**src/rtl/memory_port_arbiter_if.sv**
```systemverilog
// ============================================================================
// memory_port_arbiter_if : two-master request bus plus shared memory port
// Rev 1.0 - initial release
// ============================================================================
`default_nettype none

interface memory_port_arbiter_if;
    logic        req0,     req1;
    logic        wen0,     wen1;
    logic [31:0] addr0,    addr1;
    logic [31:0] wdata0,   wdata1;
    logic [3:0]  byte_en0, byte_en1;
    logic [31:0] rdata0,   rdata1;
    logic        wait0,    wait1;
    logic        err0,     err1;

    logic        mem_en;
    logic        mem_wen;
    logic [31:0] mem_addr;
    logic [31:0] mem_wdata;
    logic [3:0]  mem_byte_en;
    logic [31:0] mem_rdata;
    logic        mem_wait;

    // Arbiter side
    modport slave (
        input  req0, req1, wen0, wen1, addr0, addr1, wdata0, wdata1,
               byte_en0, byte_en1, mem_rdata, mem_wait,
        output rdata0, rdata1, wait0, wait1, err0, err1,
               mem_en, mem_wen, mem_addr, mem_wdata, mem_byte_en
    );

    // Environment side: both bus masters and the memory
    modport master (
        output req0, req1, wen0, wen1, addr0, addr1, wdata0, wdata1,
               byte_en0, byte_en1, mem_rdata, mem_wait,
        input  rdata0, rdata1, wait0, wait1, err0, err1,
               mem_en, mem_wen, mem_addr, mem_wdata, mem_byte_en
    );
endinterface

`default_nettype wire

```
**src/rtl/memory_port_arbiter.sv**
```systemverilog
// ============================================================================
// memory_port_arbiter : two-port round-robin arbiter with access watchdog
// Rev 1.0 - initial release
// ============================================================================
`default_nettype none

module memory_port_arbiter #(
    parameter int TIMEOUT_CYCLES = 255
) (
    input  logic                   clk,
    input  logic                   nRST,
    memory_port_arbiter_if.slave   bus
);

    localparam int CNT_W = (TIMEOUT_CYCLES > 0) ? $clog2(TIMEOUT_CYCLES + 1) : 1;
    localparam logic [CNT_W-1:0] CNT_MAX    = '1;
    localparam logic [CNT_W-1:0] CNT_LAST   = CNT_W'(TIMEOUT_CYCLES - 1);
    localparam logic [31:0]      ABORT_DATA = 32'hBAD1BAD1;

    typedef enum logic [0:0] {
        IDLE = 1'b0,
        BUSY = 1'b1
    } state_t;

    state_t            state_q,   state_d;
    logic              gnt_q,     gnt_d;
    logic              last_q,    last_d;
    logic [CNT_W-1:0]  cnt_q,     cnt_d;
    logic              wen_q,     wen_d;
    logic [31:0]       addr_q,    addr_d;
    logic [31:0]       wdata_q,   wdata_d;
    logic [3:0]        byte_en_q, byte_en_d;

    logic              done;
    logic              abort;

    always_ff @(posedge clk or negedge nRST) begin
        if (!nRST) begin
            state_q   <= IDLE;
            gnt_q     <= 1'b0;
            last_q    <= 1'b1;
            cnt_q     <= '0;
            wen_q     <= 1'b0;
            addr_q    <= '0;
            wdata_q   <= '0;
            byte_en_q <= '0;
        end else begin
            state_q   <= state_d;
            gnt_q     <= gnt_d;
            last_q    <= last_d;
            cnt_q     <= cnt_d;
            wen_q     <= wen_d;
            addr_q    <= addr_d;
            wdata_q   <= wdata_d;
            byte_en_q <= byte_en_d;
        end
    end

    always_comb begin
        state_d   = state_q;
        gnt_d     = gnt_q;
        last_d    = last_q;
        cnt_d     = cnt_q;
        wen_d     = wen_q;
        addr_d    = addr_q;
        wdata_d   = wdata_q;
        byte_en_d = byte_en_q;
        done      = 1'b0;
        abort     = 1'b0;

        case (state_q)
            IDLE: begin
                if (bus.req0 || bus.req1) begin
                    // Contention goes to whichever port was not served last
                    gnt_d     = (bus.req0 && bus.req1) ? ~last_q : bus.req1;
                    wen_d     = gnt_d ? bus.wen1     : bus.wen0;
                    addr_d    = gnt_d ? bus.addr1    : bus.addr0;
                    wdata_d   = gnt_d ? bus.wdata1   : bus.wdata0;
                    byte_en_d = gnt_d ? bus.byte_en1 : bus.byte_en0;
                    cnt_d     = '0;
                    state_d   = BUSY;
                end
            end
            BUSY: begin
                abort = (TIMEOUT_CYCLES != 0) && bus.mem_wait && (cnt_q == CNT_LAST);
                done  = !bus.mem_wait || abort;
                if (done) begin
                    last_d  = gnt_q;
                    state_d = IDLE;
                end else if (cnt_q != CNT_MAX) begin
                    cnt_d = cnt_q + CNT_W'(1);
                end
            end
            default: state_d = IDLE;
        endcase
    end

    logic [31:0] done_rdata;
    assign done_rdata = abort ? ABORT_DATA : bus.mem_rdata;

    assign bus.wait0  = !(done && !gnt_q);
    assign bus.wait1  = !(done &&  gnt_q);
    assign bus.rdata0 = (done && !gnt_q) ? done_rdata : '0;
    assign bus.rdata1 = (done &&  gnt_q) ? done_rdata : '0;
    assign bus.err0   = abort && !gnt_q;
    assign bus.err1   = abort &&  gnt_q;

    assign bus.mem_en      = (state_q == BUSY);
    assign bus.mem_wen     = wen_q;
    assign bus.mem_addr    = addr_q;
    assign bus.mem_wdata   = wdata_q;
    assign bus.mem_byte_en = byte_en_q;

endmodule

`default_nettype wire

```
**src/flat_wrapper.sv**
```systemverilog
// flat-port wrapper written by rule: the top's interface ports become plain ports
module memory_port_arbiter_flat 
#(
    parameter int TIMEOUT_CYCLES = 255
)
  (clk, nRST, bus_req0, bus_req1, bus_wen0, bus_wen1, bus_addr0, bus_addr1, bus_wdata0, bus_wdata1, bus_byte_en0, bus_byte_en1, bus_mem_rdata, bus_mem_wait, bus_rdata0, bus_rdata1, bus_wait0, bus_wait1, bus_err0, bus_err1, bus_mem_en, bus_mem_wen, bus_mem_addr, bus_mem_wdata, bus_mem_byte_en);
  memory_port_arbiter_if bus_i ();
  input  logic clk;
  input  logic nRST;
  input wire logic [$bits(bus_i.req0)-1:0] bus_req0;
  input wire logic [$bits(bus_i.req1)-1:0] bus_req1;
  input wire logic [$bits(bus_i.wen0)-1:0] bus_wen0;
  input wire logic [$bits(bus_i.wen1)-1:0] bus_wen1;
  input wire logic [$bits(bus_i.addr0)-1:0] bus_addr0;
  input wire logic [$bits(bus_i.addr1)-1:0] bus_addr1;
  input wire logic [$bits(bus_i.wdata0)-1:0] bus_wdata0;
  input wire logic [$bits(bus_i.wdata1)-1:0] bus_wdata1;
  input wire logic [$bits(bus_i.byte_en0)-1:0] bus_byte_en0;
  input wire logic [$bits(bus_i.byte_en1)-1:0] bus_byte_en1;
  input wire logic [$bits(bus_i.mem_rdata)-1:0] bus_mem_rdata;
  input wire logic [$bits(bus_i.mem_wait)-1:0] bus_mem_wait;
  output wire logic [$bits(bus_i.rdata0)-1:0] bus_rdata0;
  output wire logic [$bits(bus_i.rdata1)-1:0] bus_rdata1;
  output wire logic [$bits(bus_i.wait0)-1:0] bus_wait0;
  output wire logic [$bits(bus_i.wait1)-1:0] bus_wait1;
  output wire logic [$bits(bus_i.err0)-1:0] bus_err0;
  output wire logic [$bits(bus_i.err1)-1:0] bus_err1;
  output wire logic [$bits(bus_i.mem_en)-1:0] bus_mem_en;
  output wire logic [$bits(bus_i.mem_wen)-1:0] bus_mem_wen;
  output wire logic [$bits(bus_i.mem_addr)-1:0] bus_mem_addr;
  output wire logic [$bits(bus_i.mem_wdata)-1:0] bus_mem_wdata;
  output wire logic [$bits(bus_i.mem_byte_en)-1:0] bus_mem_byte_en;
  assign bus_i.req0 = bus_req0;
  assign bus_i.req1 = bus_req1;
  assign bus_i.wen0 = bus_wen0;
  assign bus_i.wen1 = bus_wen1;
  assign bus_i.addr0 = bus_addr0;
  assign bus_i.addr1 = bus_addr1;
  assign bus_i.wdata0 = bus_wdata0;
  assign bus_i.wdata1 = bus_wdata1;
  assign bus_i.byte_en0 = bus_byte_en0;
  assign bus_i.byte_en1 = bus_byte_en1;
  assign bus_i.mem_rdata = bus_mem_rdata;
  assign bus_i.mem_wait = bus_mem_wait;
  assign bus_rdata0 = bus_i.rdata0;
  assign bus_rdata1 = bus_i.rdata1;
  assign bus_wait0 = bus_i.wait0;
  assign bus_wait1 = bus_i.wait1;
  assign bus_err0 = bus_i.err0;
  assign bus_err1 = bus_i.err1;
  assign bus_mem_en = bus_i.mem_en;
  assign bus_mem_wen = bus_i.mem_wen;
  assign bus_mem_addr = bus_i.mem_addr;
  assign bus_mem_wdata = bus_i.mem_wdata;
  assign bus_mem_byte_en = bus_i.mem_byte_en;
  memory_port_arbiter #(.TIMEOUT_CYCLES(TIMEOUT_CYCLES)) u_core (.clk(clk), .nRST(nRST), .bus(bus_i));
endmodule
```
**config.mk**
```make
export PLATFORM = asap7
export DESIGN_NAME = memory_port_arbiter_flat
export DESIGN_NICKNAME = d
export VERILOG_FILES = /design/src/rtl/memory_port_arbiter_if.sv /design/src/rtl/memory_port_arbiter.sv /design/src/flat_wrapper.sv
export SDC_FILE = /design/constraint.sdc
export NUM_CORES = 1
export LEC_CHECK = 0
export BUFFER_PORTS_ARGS = -buffer_cell BUFx3_ASAP7_75t_R
export CORE_MARGIN = 1
export CORE_UTILIZATION = 45
export CORNER = WC
export DETAILED_ROUTE_END_ITERATION = 8
export PLACE_DENSITY = 0.85
export SETUP_SLACK_MARGIN = 50.0
export SYNTH_ARGS = -nofsm -noshare
export SYNTH_HDL_FRONTEND = slang
export SYNTH_SLANG_ARGS = --single-unit
```
**constraint.sdc**
```tcl
# times in ps, capacitances in fF
create_clock -name clk -period 540 [get_ports clk]
set_input_delay 54 -clock clk [delete_from_list [all_inputs] [get_ports clk]]
set_output_delay 54 -clock clk [all_outputs]
set_load 5 [all_outputs]
```
## Yosys cells after proc, flatten, opt, wreduce, memory -nomap -nowiden

Index checks and enable logic that the tools add are counted.

| storage, ports and cells | value |
|---|---|
| output and inout port bits | 138 |
| memory bits (writable) | 0 |
| word-level logic and storage cells | 48 |
| memories | 0 |
| latch bits | 0 |
| bits in read-only memories | 0 |
| bits of input ports | 175 |
| register bits | 80 |

| cells by class | value |
|---|---|
| reduce and logical (&&, ||, !) cells | 15 |
| equal/unequal tests | 5 |
| div/mod/pow operators | 0 |
| mux-type cells | 17 |
| bitwise gates (word level) | 2 |
| $lt $le $gt $ge | 0 |
| $add $sub $neg | 1 |
| $mul | 0 |
| shift operators | 0 |

Operators with widths:

| cell | count |
|---|---|
| 32-bit 2-to-1 mux | 5 |
| 8-bit 2-to-1 mux | 3 |
| 8-bit one-hot mux with 2 select lines | 1 |
| 8-bit by 1-bit adder with 8-bit output, second input constant | 1 |
| 8-bit == test, second input constant | 1 |
| 8-bit inequality test, second input constant | 1 |
| 1-bit logical AND | 6 |
| 1-bit 2-to-1 mux | 6 |
| 1-bit zero test | 4 |
| 4-bit 2-to-1 mux | 1 |
| 2-bit inequality test, second input constant | 2 |
| 2-bit AND reduction | 2 |
| 3-bit AND reduction | 1 |
| 1-bit logical OR | 2 |
| 2-bit by 1-bit inequality test with 1-bit output, second input constant | 1 |
| 1-bit NOT | 2 |
| 1-bit one-hot mux with 2 select lines | 1 |

## Longest topological paths before layout

Gate-level depths: netlist of run 1.

| depth | value |
|---|---|
| depth in word-level cells | 6 |
| mapped depth | 7 |
| depth with buffers taken out | 4 |

## Worst setup path before layout of run 1

OpenSTA, ideal clock, no wires.

| path | value |
|---|---|
| path type | register to output |
| from | register u_core.cnt_q[5] |
| to | output port bus_rdata0[10] |
| setup slack | 56.2 ps |
| required time | 486.0 ps |
| data arrival time | 429.8 ps |
| stages on the path, launching flop included | 6 |
| buffers on the path | 1 |
| path through | DFFASRHQNx1 -> OR4x1 -> OR3x1 -> AOI211x1 -> BUFx3 -> AND3x1 |

| between the ends | value |
|---|---|
| word-level cells in the longest chain between the ends | 6 |
| elaborated cells on any way between the ends | 8 |
| those cells by class | eq/ne: 1; mux: 4; reduce/logical: 3 |

RTL lines:

| what | RTL line | RTL |
|---|---|---|
| start, declared | memory_port_arbiter.sv:28 | `logic [CNT_W-1:0] cnt_q, cnt_d;` |
| start signal, assigned | memory_port_arbiter.sv:51 | `cnt_q <= cnt_d;` |
| 8-bit == test (*) | memory_port_arbiter.sv:85 | `abort = (TIMEOUT_CYCLES != 0) && bus.mem_wait && (cnt_q == CNT_LAST);` |
| 1-bit logical AND (*) | memory_port_arbiter.sv:85 |  |
| 1-bit logical OR | memory_port_arbiter.sv:86 | `done = !bus.mem_wait \|\| abort;` |
| 1-bit 2-to-1 mux | memory_port_arbiter.sv:71 | `case (state_q)` |
| 1-bit logical AND | memory_port_arbiter.sv:103 | `assign bus.rdata0 = (done && !gnt_q) ? done_rdata : '0;` |
| 32-bit 2-to-1 mux (*) | memory_port_arbiter.sv:103 |  |
| end, declared | flat_wrapper.sv:22 | `output wire logic [$bits(bus_i.rdata0)-1:0] bus_rdata0;` |

Mark *: on every way between the ends. The rest lies on a longest branch, timed or not.

## Worst setup path in the final report of run 1

| path | value |
|---|---|
| from | register u_core.cnt_q[4] |
| to | output port bus_rdata0[3] |

Same word-level chain as after synthesis.

==> flow_summary.ini, run 1 <==
[sta]
max_slew_margin_pct = 41.1
fin_ws_ps = -23.8
hold_violations = 0
finalSetupTns_ps = -888
skew_ps = 5.53
tightest_slew_ps = 189
post-route-period-util_pct = 104
timing.final.crit_period_ps = 564
holdWs_ps = 9.64
slew_violations = 0
setup_viol = 64
fmax_mhz = 1770
rsz0062_at_grt = true

[setup_path]
worstPathMaxFanout = 34
worst_setup_path_end_kind = output port
arrival_ps = 510
crit_path_start_kind = register
slowest_delay_ps = 104
rrSetupSlack_ps = 88
path_class = register to output port
cp.required_ps = 486
crit_path_cell_trace = OR4x1 -> OR3x1 -> AOI211x1 -> BUFx10 -> AND3x1 -> BUFx3
cp_slowest_cell = DFFASRHQNx1
worst-path-buf-inv = 2
cpLargestDelayFamily = simple AND/OR/NAND/NOR gates

[route]
wl_m2_um = 849
drc = 0
detail_route.wl_per_cell_um = 2.31
antenna_left = 0
vias = 7275
wirelength_um = 2390
firstDrtPassIters = 4
drtIter0Drc = 168
m4_length_um = 366
vias_per_cell = 7.04
m3WireLength_um = 1030

[clock_network]
cts.clk_slew.worst_paths_ps = 38
clock_latency_ps = 92
root_buffer = BUFx4
numCtsBuffers = 9
clk_path_buf_depth = 2
cts-htree-levels = 3
cts.sinks = 80
cts_tree = built

[layout]
final_cell_mix = BUFx3, OA21x2, INVx1, DFFASRHQNx1, TIEHIx1
nFillCells = 860
drive_gt1_share_pct = 66.3
final_common_cell = BUFx3
nets = 1106
syn_to_final_growth_pct = 44.8
stdcell_count = 1033
diodes = 0

[synthesis]
syn_area_um2 = 81.7
synth_area_per_cell_um2 = 0.148
seq_area_frac_synth_pct = 37.1
synthTopCellsByArea = DFFASRHQNx1, AO211x2, OA21x2
yosys.area.top_type_share_pct = 37.1
yosys_warnings = 1
synth_cell_types = 25
ys_ff_latch = 80
syn_inst = 552
yosysTopAreaCell = DFFASRHQNx1

[global_routing]
grt_pass1_wl_um = 3580
grt_max_degree = 50
overflow = 0
grt_pass1_vias = 6641
track_usage_pct = 11.7

[worst_hold_path]
hold_path.class = input port to register

[outcome]
status = finished, violations left
failed_checks = setup timing

[floorplan]
fp.dieArea_um2 = 239
start_util_pct = 46.1
core_um2 = 177
die_x_um = 15.5
ios = 313
die_height_um = 15.5
rows = 49

[power_and_ir_drop]
power_leakage_nw = 1510
cellPowerDensity_nw_per_um2 = 5030
ir_worst_vdd_v = 0.00149
power_w = 0.000595

[place]
gp_congestion = 0.600
port_buffers = 312
placed_cells = 1006
post-dp-hpwl_um = 1780

[flow_run]
maxCapViolations = 0
per-stage QoR:
step	area, um2	util, %	setup slack (ps)
6_report	118	66.7	-23.8
5_1_grt	118	66.7	-38.2
4_1_cts	118	66.5	-18.2
3_5_place_dp	113	63.7	34.0
3_3_place_gp	113	63.7	40.6
2_1_floorplan	85.1	-	56.2
metal layers:
metal,vias up,share of wire [%],track usage [%]
M7,-,0,0
M6,0,0,0
M5,0,6.0,4.76
M4,146,15,6.33
M3,665,43,20.7
M2,3805,36,26.2
M1,2659,-,-
synth_stat cells:
cell type / n
OA211x2: 70
AND5x1: 2
XNOR2x2: 1
BUFx2: 51
AOI21x1: 1
TIEHIx1: 1
OR2x2: 3
OAI22x1: 2
AO21x1: 1
OR4x1: 3
BUFx3: 10
NAND2x1: 1
AOI211x1: 3
OA21x2: 106
NOR2x1: 9
OAI21x1: 1
AND2x2: 3
OA221x2: 1
AND4x1: 5
OR5x1: 1
OR3x1: 12
DFFASRHQNx1: 80
INVx1: 84
AND3x1: 32
AO211x2: 69
where the power goes:
part	switching [W]	total, W	internal [W]
Clock	0.0000468	0.0000785	0.0000316
Combinational	0.000180	0.000328	0.000147
Sequential	0.0000127	0.000189	0.000176
logic make-up after synthesis:
group / count (synthesis) / share of synthesized area [%]
compound gates: 254 / 44.6
xor+xnor: 1 / 0.196
buf+inv: 145 / 10.1
flops: 80 / 37.1
other cells: 1 / 0.0536
simple gates: 71 / 7.86
flip-flops by register name (all words and copies together), names as in the netlist:
name / cells
u_core.bus.mem_addr: 32
u_core.bus.mem_byte_en: 4
u_core.bus.mem_wdata: 32
u_core.cnt_q: 8
u_core.bus.mem_wen: 1
u_core.bus.mem_en: 1
u_core.gnt_q: 1
u_core.last_q: 1
cell type report:
type | instances | area, um2 | area share, %
Clock inverter | 5 | 0.394 | 0.333
Sequential cell | 80 | 30.3 | 25.7
Inverter | 84 | 3.69 | 3.12
Clock buffer | 10 | 1.09 | 0.925
Multi-Input combinational cell | 326 | 43.2 | 36.5
Tap cell | 98 | 2.86 | 2.42
Tie cell | 80 | 3.50 | 2.96
Timing Repair Buffer | 350 | 33.2 | 28.1
path summary, 6_finish.rpt:
check                                              startpoint                              endpoint  depth (start not counted)
min reg2reg                u_core.bus.mem_addr[2]$_DFFE_PN0P_    u_core.bus.mem_addr[2]$_DFFE_PN0P_                          2
min in group asynchronous                                nRST   u_core.bus.mem_wdata[1]$_DFFE_PN0P_                          3
max                               u_core.cnt_q[4]$_DFFE_PN0P_                         bus_rdata0[3]                          6
max reg2reg                       u_core.bus.mem_en$_DFF_PN0_   u_core.bus.mem_wdata[2]$_DFFE_PN0P_                          5
max in group asynchronous                                nRST  u_core.bus.mem_wdata[28]$_DFFE_PN0P_                          4
min                                             bus_addr0[19]   u_core.bus.mem_addr[19]$_DFFE_PN0P_                          3
what timing repair did:
action / 4_1_cts / 5_1_grt
endpoints found under the hold margin: 35 / 5
resized for setup: 102 / 4
pin swaps: 3 / 1
hold buffers: 1 / 1
setup buffers: 4 / 2
cloned: 3 / 1
endpoints found under the setup margin: 68 / 78
worst reg2reg max path, delay by kind of cell (launching register included):
family	cells	stage delay [ps]
buffers and inverters	2	155
flip-flops	1	124
AND/OR/NAND/NOR	1	34
AO/OA/AOI/OAI	2	112
Power figures use the tool's default switching activity.
==> run 2, diff against run 1 <==
--- a/config.mk
+++ b/config.mk
@@ -9,6 +9,7 @@
 export CORE_MARGIN = 1
 export CORE_UTILIZATION = 45
 export CORNER = WC
+export CTS_BUF_LIST = BUFx4_ASAP7_75t_R
 export DETAILED_ROUTE_END_ITERATION = 8
 export PLACE_DENSITY = 0.85
 export SETUP_SLACK_MARGIN = 50.0
==> flow_summary.ini, run 2 (synthesized netlist as in run 1, its figures left out) <==
[outcome]
status = finished, violations left
failed_checks = setup timing

[layout]
drive_gt1_share_pct = 66.3
fin_area_um2 = 118
syn_to_final_growth_pct = 44.6
multi_input_area_um2 = 43.2
nFillCells = 863
final_common_cell = BUFx3
ff_latch_area_um2 = 30.3
nets = 1106
diodes = 0
final_cell_mix = BUFx3, OA21x2, INVx1, DFFASRHQNx1, TIEHIx1

[sta]
holdWs_ps = 9.43
max_slew_margin_pct = 41.2
rsz0062_at_grt = true
setup_viol = 64
fmax_mhz = 1780
hold_violations = 0
skew_ps = 5.60
tightest_slew_ps = 188
fin_ws_ps = -21.1
timing.final.crit_period_ps = 561
finalSetupTns_ps = -871
post-route-period-util_pct = 104
slew_violations = 0

[route]
drc = 0
m4_length_um = 371
drtIter0Drc = 183
m3WireLength_um = 1030
firstDrtPassIters = 4
wirelength_um = 2390
vias = 7274
antenna_left = 0
detail_route.wl_per_cell_um = 2.32
wl_m2_um = 850
vias_per_cell = 7.04

[setup_path]
worst-path-buf-inv = 2
worst_setup_path_end_kind = output port
path_class = register to output port
arrival_ps = 507
rrSetupSlack_ps = 89
crit_path_cell_trace = OR4x1 -> OR3x1 -> OR3x1 -> BUFx6f -> AND3x1 -> BUFx3
r2r-start = u_core.bus.mem_en$_DFF_PN0_
startpoint = u_core.cnt_q[4]$_DFFE_PN0P_
crit_cells = 6
worstPathMaxFanout = 14
cp.required_ps = 486
timing.rr.end = u_core.bus.mem_wdata[10]$_DFFE_PN0P_
slowest_delay_ps = 104
crit_path_start_kind = register
rr_worst_depth = 5
cp_slowest_cell = DFFASRHQNx1
cpLargestDelayFamily = simple AND/OR/NAND/NOR gates
cpMostUsedCell = OR3x1

[global_routing]
track_usage_pct = 11.7
grt_max_degree = 50
grt_pass1_vias = 6634
overflow = 0
grt_pass1_wl_um = 3580

[worst_hold_path]
hold_path.class = input port to register
min_to = u_core.bus.mem_addr[19]$_DFFE_PN0P_
holdPathStages = 3
hp-start = bus_addr0[19]

[place]
port_buffers = 312
place_area_um2 = 113
gp_congestion = 0.600
post-dp-hpwl_um = 1780

[floorplan]
core_um2 = 177
ios = 313
start_util_pct = 46.1
die_x_um = 15.5
die_height_um = 15.5
fp.dieArea_um2 = 239
rows = 49

[clock_network]
cts-htree-levels = 3
root_buffer = BUFx4
clk_path_buf_depth = 2
cts.sinks = 80
cts.clk_slew.worst_paths_ps = 38
cts_tree = built
clock_latency_ps = 92
numCtsBuffers = 9

[power_and_ir_drop]
cellPowerDensity_nw_per_um2 = 5000
ir_worst_vdd_v = 0.00149
power_w = 0.000591
power_leakage_nw = 1510

[flow_run]
maxCapViolations = 0
-- run 2: area by class of cell --
class | instances | area share (%)
clock inverter | 6 | 0.383
tie | 80 | 2.96
tap | 98 | 2.42
sequential | 80 | 25.7
inverter | 84 | 3.12
multi-input combinational | 326 | 36.5
timing repair buffer | 350 | 28.1
clock buffer | 9 | 0.778
-- run 2: power breakdown --
part	internal, W	total [W]	switching (W)
Clock	0.0000272	0.0000744	0.0000472
Sequential	0.000176	0.000189	0.0000126
Combinational	0.000147	0.000328	0.000180
Total	0.000350	0.000591	0.000240
-- run 2: worst reg2reg max path, stage delays in order (launching register included) --
cell	delay [ps]
DFFASRHQNx1	124
BUFx2	62
NAND2x1	34
BUFx2	93
AO211x2	77
OA21x2	33
-- run 2: layer usage --
| metal | track usage, % | part of all wire [%] | vias to the layer above |
|---|---|---|---|
| M1 | - | - | 2659 |
| M2 | 26.2 | 36 | 3823 |
| M3 | 20.7 | 43 | 646 |
| M4 | 6.67 | 16 | 146 |
| M5 | 4.41 | 5.9 | 0 |
| M6 | 0 | 0 | 0 |
| M7 | 0 | 0 | - |
-- run 2: worst max-delay path by stage --
stage                                 to  slack (ps)
after floorplan           bus_rdata0[10]          56
after global placement     bus_rdata0[5]          41
after detailed placement   bus_rdata0[1]          34
after CTS                  bus_rdata0[1]         -18
after global routing      bus_rdata0[17]         -39
final                      bus_rdata0[3]         -21
-- run 2: repair_timing --
item | in CTS | in global routing
cloned | 3 | 1
resized for setup | 102 | 4
hold endpoints to repair | 35 | 6
pin swaps | 3 | 1
setup buffers | 4 | 2
setup endpoints to repair | 68 | 78
hold buffers | 1 | 1
-- run 2: through the flow --
step | util [%] | cells | worst slack, ps
global placement | 63.7 | 1006 | 40.6
global route | 66.7 | 1033 | -38.6
CTS | 66.4 | 1029 | -18.2
finish | 66.7 | 1033 | -21.1
detailed placement | 63.7 | 1006 | 34.0
floorplan | - | 631 | 56.2
==> run 3, diff against run 2 <==
--- a/config.mk
+++ b/config.mk
@@ -12,7 +12,7 @@
 export CTS_BUF_LIST = BUFx4_ASAP7_75t_R
 export DETAILED_ROUTE_END_ITERATION = 8
 export PLACE_DENSITY = 0.85
-export SETUP_SLACK_MARGIN = 50.0
 export SYNTH_ARGS = -nofsm -noshare
 export SYNTH_HDL_FRONTEND = slang
 export SYNTH_SLANG_ARGS = --single-unit
+export TNS_END_PERCENT = 20
==> flow_summary.ini, run 3 (synthesized netlist as in run 1, its figures left out) <==
[outcome]
status = finished, violations left
failed_checks = setup timing

[sta]
hold_violations = 0
timing.final.crit_period_ps = 560
finalSetupTns_ps = -678
tightest_slew_ps = 203
fmax_mhz = 1790
rsz0062_at_grt = true
post-route-period-util_pct = 104
fin_ws_ps = -19.6
slew_violations = 0
setup_viol = 64
skew_ps = 5.87
max_slew_margin_pct = 36.5

[floorplan]
fp.dieArea_um2 = 239
die_height_um = 15.5
ios = 313
start_util_pct = 46.1
core_um2 = 177
die_x_um = 15.5
rows = 49

[power_and_ir_drop]
p_switching_w = 0.000239
p_sw_share_pct = 40.5
internal-power_w = 0.000350
clkPwrFrac_pct = 12.6
power_leakage_nw = 1470
ir_worst_vdd_v = 0.00149
combPwrFrac_pct = 55.4
seqPwrFrac_pct = 32.0
cellPowerDensity_nw_per_um2 = 5040
power_w = 0.000591

[layout]
ff_latch_area_um2 = 30.3
diodes = 0
nets = 1099
final_common_cell = BUFx3
drive_gt1_share_pct = 65.9
nFillCells = 873
final_cell_mix = BUFx3, OA21x2, INVx1, DFFASRHQNx1, TIEHIx1
syn_to_final_growth_pct = 43.5
multi_input_area_um2 = 43.1

[worst_hold_path]
hold_path.class = input port to register

[route]
drtIter0Drc = 197
drc = 0
wirelength_um = 2360
detail_route.wl_per_cell_um = 2.30
vias_per_cell = 7.05
antenna_left = 0
firstDrtPassIters = 6
vias = 7238

[global_routing]
grt_pass1_vias = 6564
grt_max_degree = 50
track_usage_pct = 11.6
overflow = 0
grt_pass1_wl_um = 3540

[flow_run]
maxCapViolations = 0

[clock_network]
cts.clk_slew.worst_paths_ps = 38
cts.sinks = 80
cts-htree-levels = 3
numCtsBuffers = 9
clk_path_buf_depth = 2
clock_latency_ps = 92
cts_tree = built
root_buffer = BUFx4

[place]
post-dp-hpwl_um = 1780
gp_congestion = 0.600
port_buffers = 312
dp_slack_ps = 34.0

[setup_path]
arrival_ps = 506
worstPathMaxFanout = 28
worst_setup_path_end_kind = output port
crit_path_start_kind = register
path_class = register to output port
cp.required_ps = 486
## run 3: changes by cell type in the layout (fill, tap and decap cells not counted), sizes merged
cell,before,now
BUF,359,352
## run 3: worst max-delay path, cell delays in order (launching register included)
cell         delay [ps]
DFFASRHQNx1         104
OR4x1                71
OR3x1                64
OR3x1                55
BUFx6f               42
AND3x1               35
BUFx3                36
## run 3: area by class of cell
cell class / count / area share [%]
well taps: 98 / 2.44
clock buffers: 9 / 0.784
tie cells: 80 / 2.99
clock inverters: 6 / 0.386
flip-flops and latches: 80 / 25.9
repair buffers: 343 / 27.6
inverters: 84 / 3.15
multi-input cells: 326 / 36.8
## run 3: routing by layer
layer  share of wire, %  routed length [um]  global-route usage (%)  up-vias
M1                    -                   -                       -     2645
M2                   36                 850                    25.9     3807
M3                   43                1000                    20.5      647
M4                   16                 370                    6.70      139
M5                  5.7                 135                    4.41        0
M6                    0                   0                       0        0
M7                    0                   0                       0        -
## run 3: path summary, 6_finish.rpt
kind	start	endpoint	slack (ps)	cells after the start
min in group asynchronous	nRST	u_core.bus.mem_wdata[1]$_DFFE_PN0P_	20	3
max	u_core.cnt_q[4]$_DFFE_PN0P_	bus_rdata0[3]	-20	6
max reg2reg	u_core.bus.mem_en$_DFF_PN0_	u_core.bus.mem_wdata[30]$_DFFE_PN0P_	64	5
max in group asynchronous	nRST	u_core.bus.mem_wdata[8]$_DFFE_PN0P_	351	4
min	bus_addr0[19]	u_core.bus.mem_addr[19]$_DFFE_PN0P_	10	3
min reg2reg	u_core.gnt_q$_DFFE_PN0P_	u_core.gnt_q$_DFFE_PN0P_	103	1
## run 3: repair_timing
action	4_1_cts	5_1_grt
resized for setup	89	4
setup buffers	3	0
endpoints found under the setup margin	68	68
hold endpoints to repair	35	6
pin swaps	4	2
hold buffers	1	1
## run 3: power by group through the flow
stage | sequential [W] | clock, W | combinational (W)
floorplan | 0.000194 | 0 | 0.000214
global placement | 0.000192 | 0 | 0.000317
detailed placement | 0.000193 | 0 | 0.000319
CTS | 0.000189 | 0.0000758 | 0.000327
global route | 0.000191 | 0.0000798 | 0.000339
finish | 0.000189 | 0.0000744 | 0.000328
## run 3: metrics by stage
step	utilization (%)	cell area, um2	std cells	hold WS [ps]
floorplan	-	85.1	631	11.2
global placement	63.7	113	1006	91.1
detailed placement	63.7	113	1006	90.9
CTS	66.0	117	1025	0.685
global route	66.1	117	1026	1.42
finish	66.1	117	1026	9.82
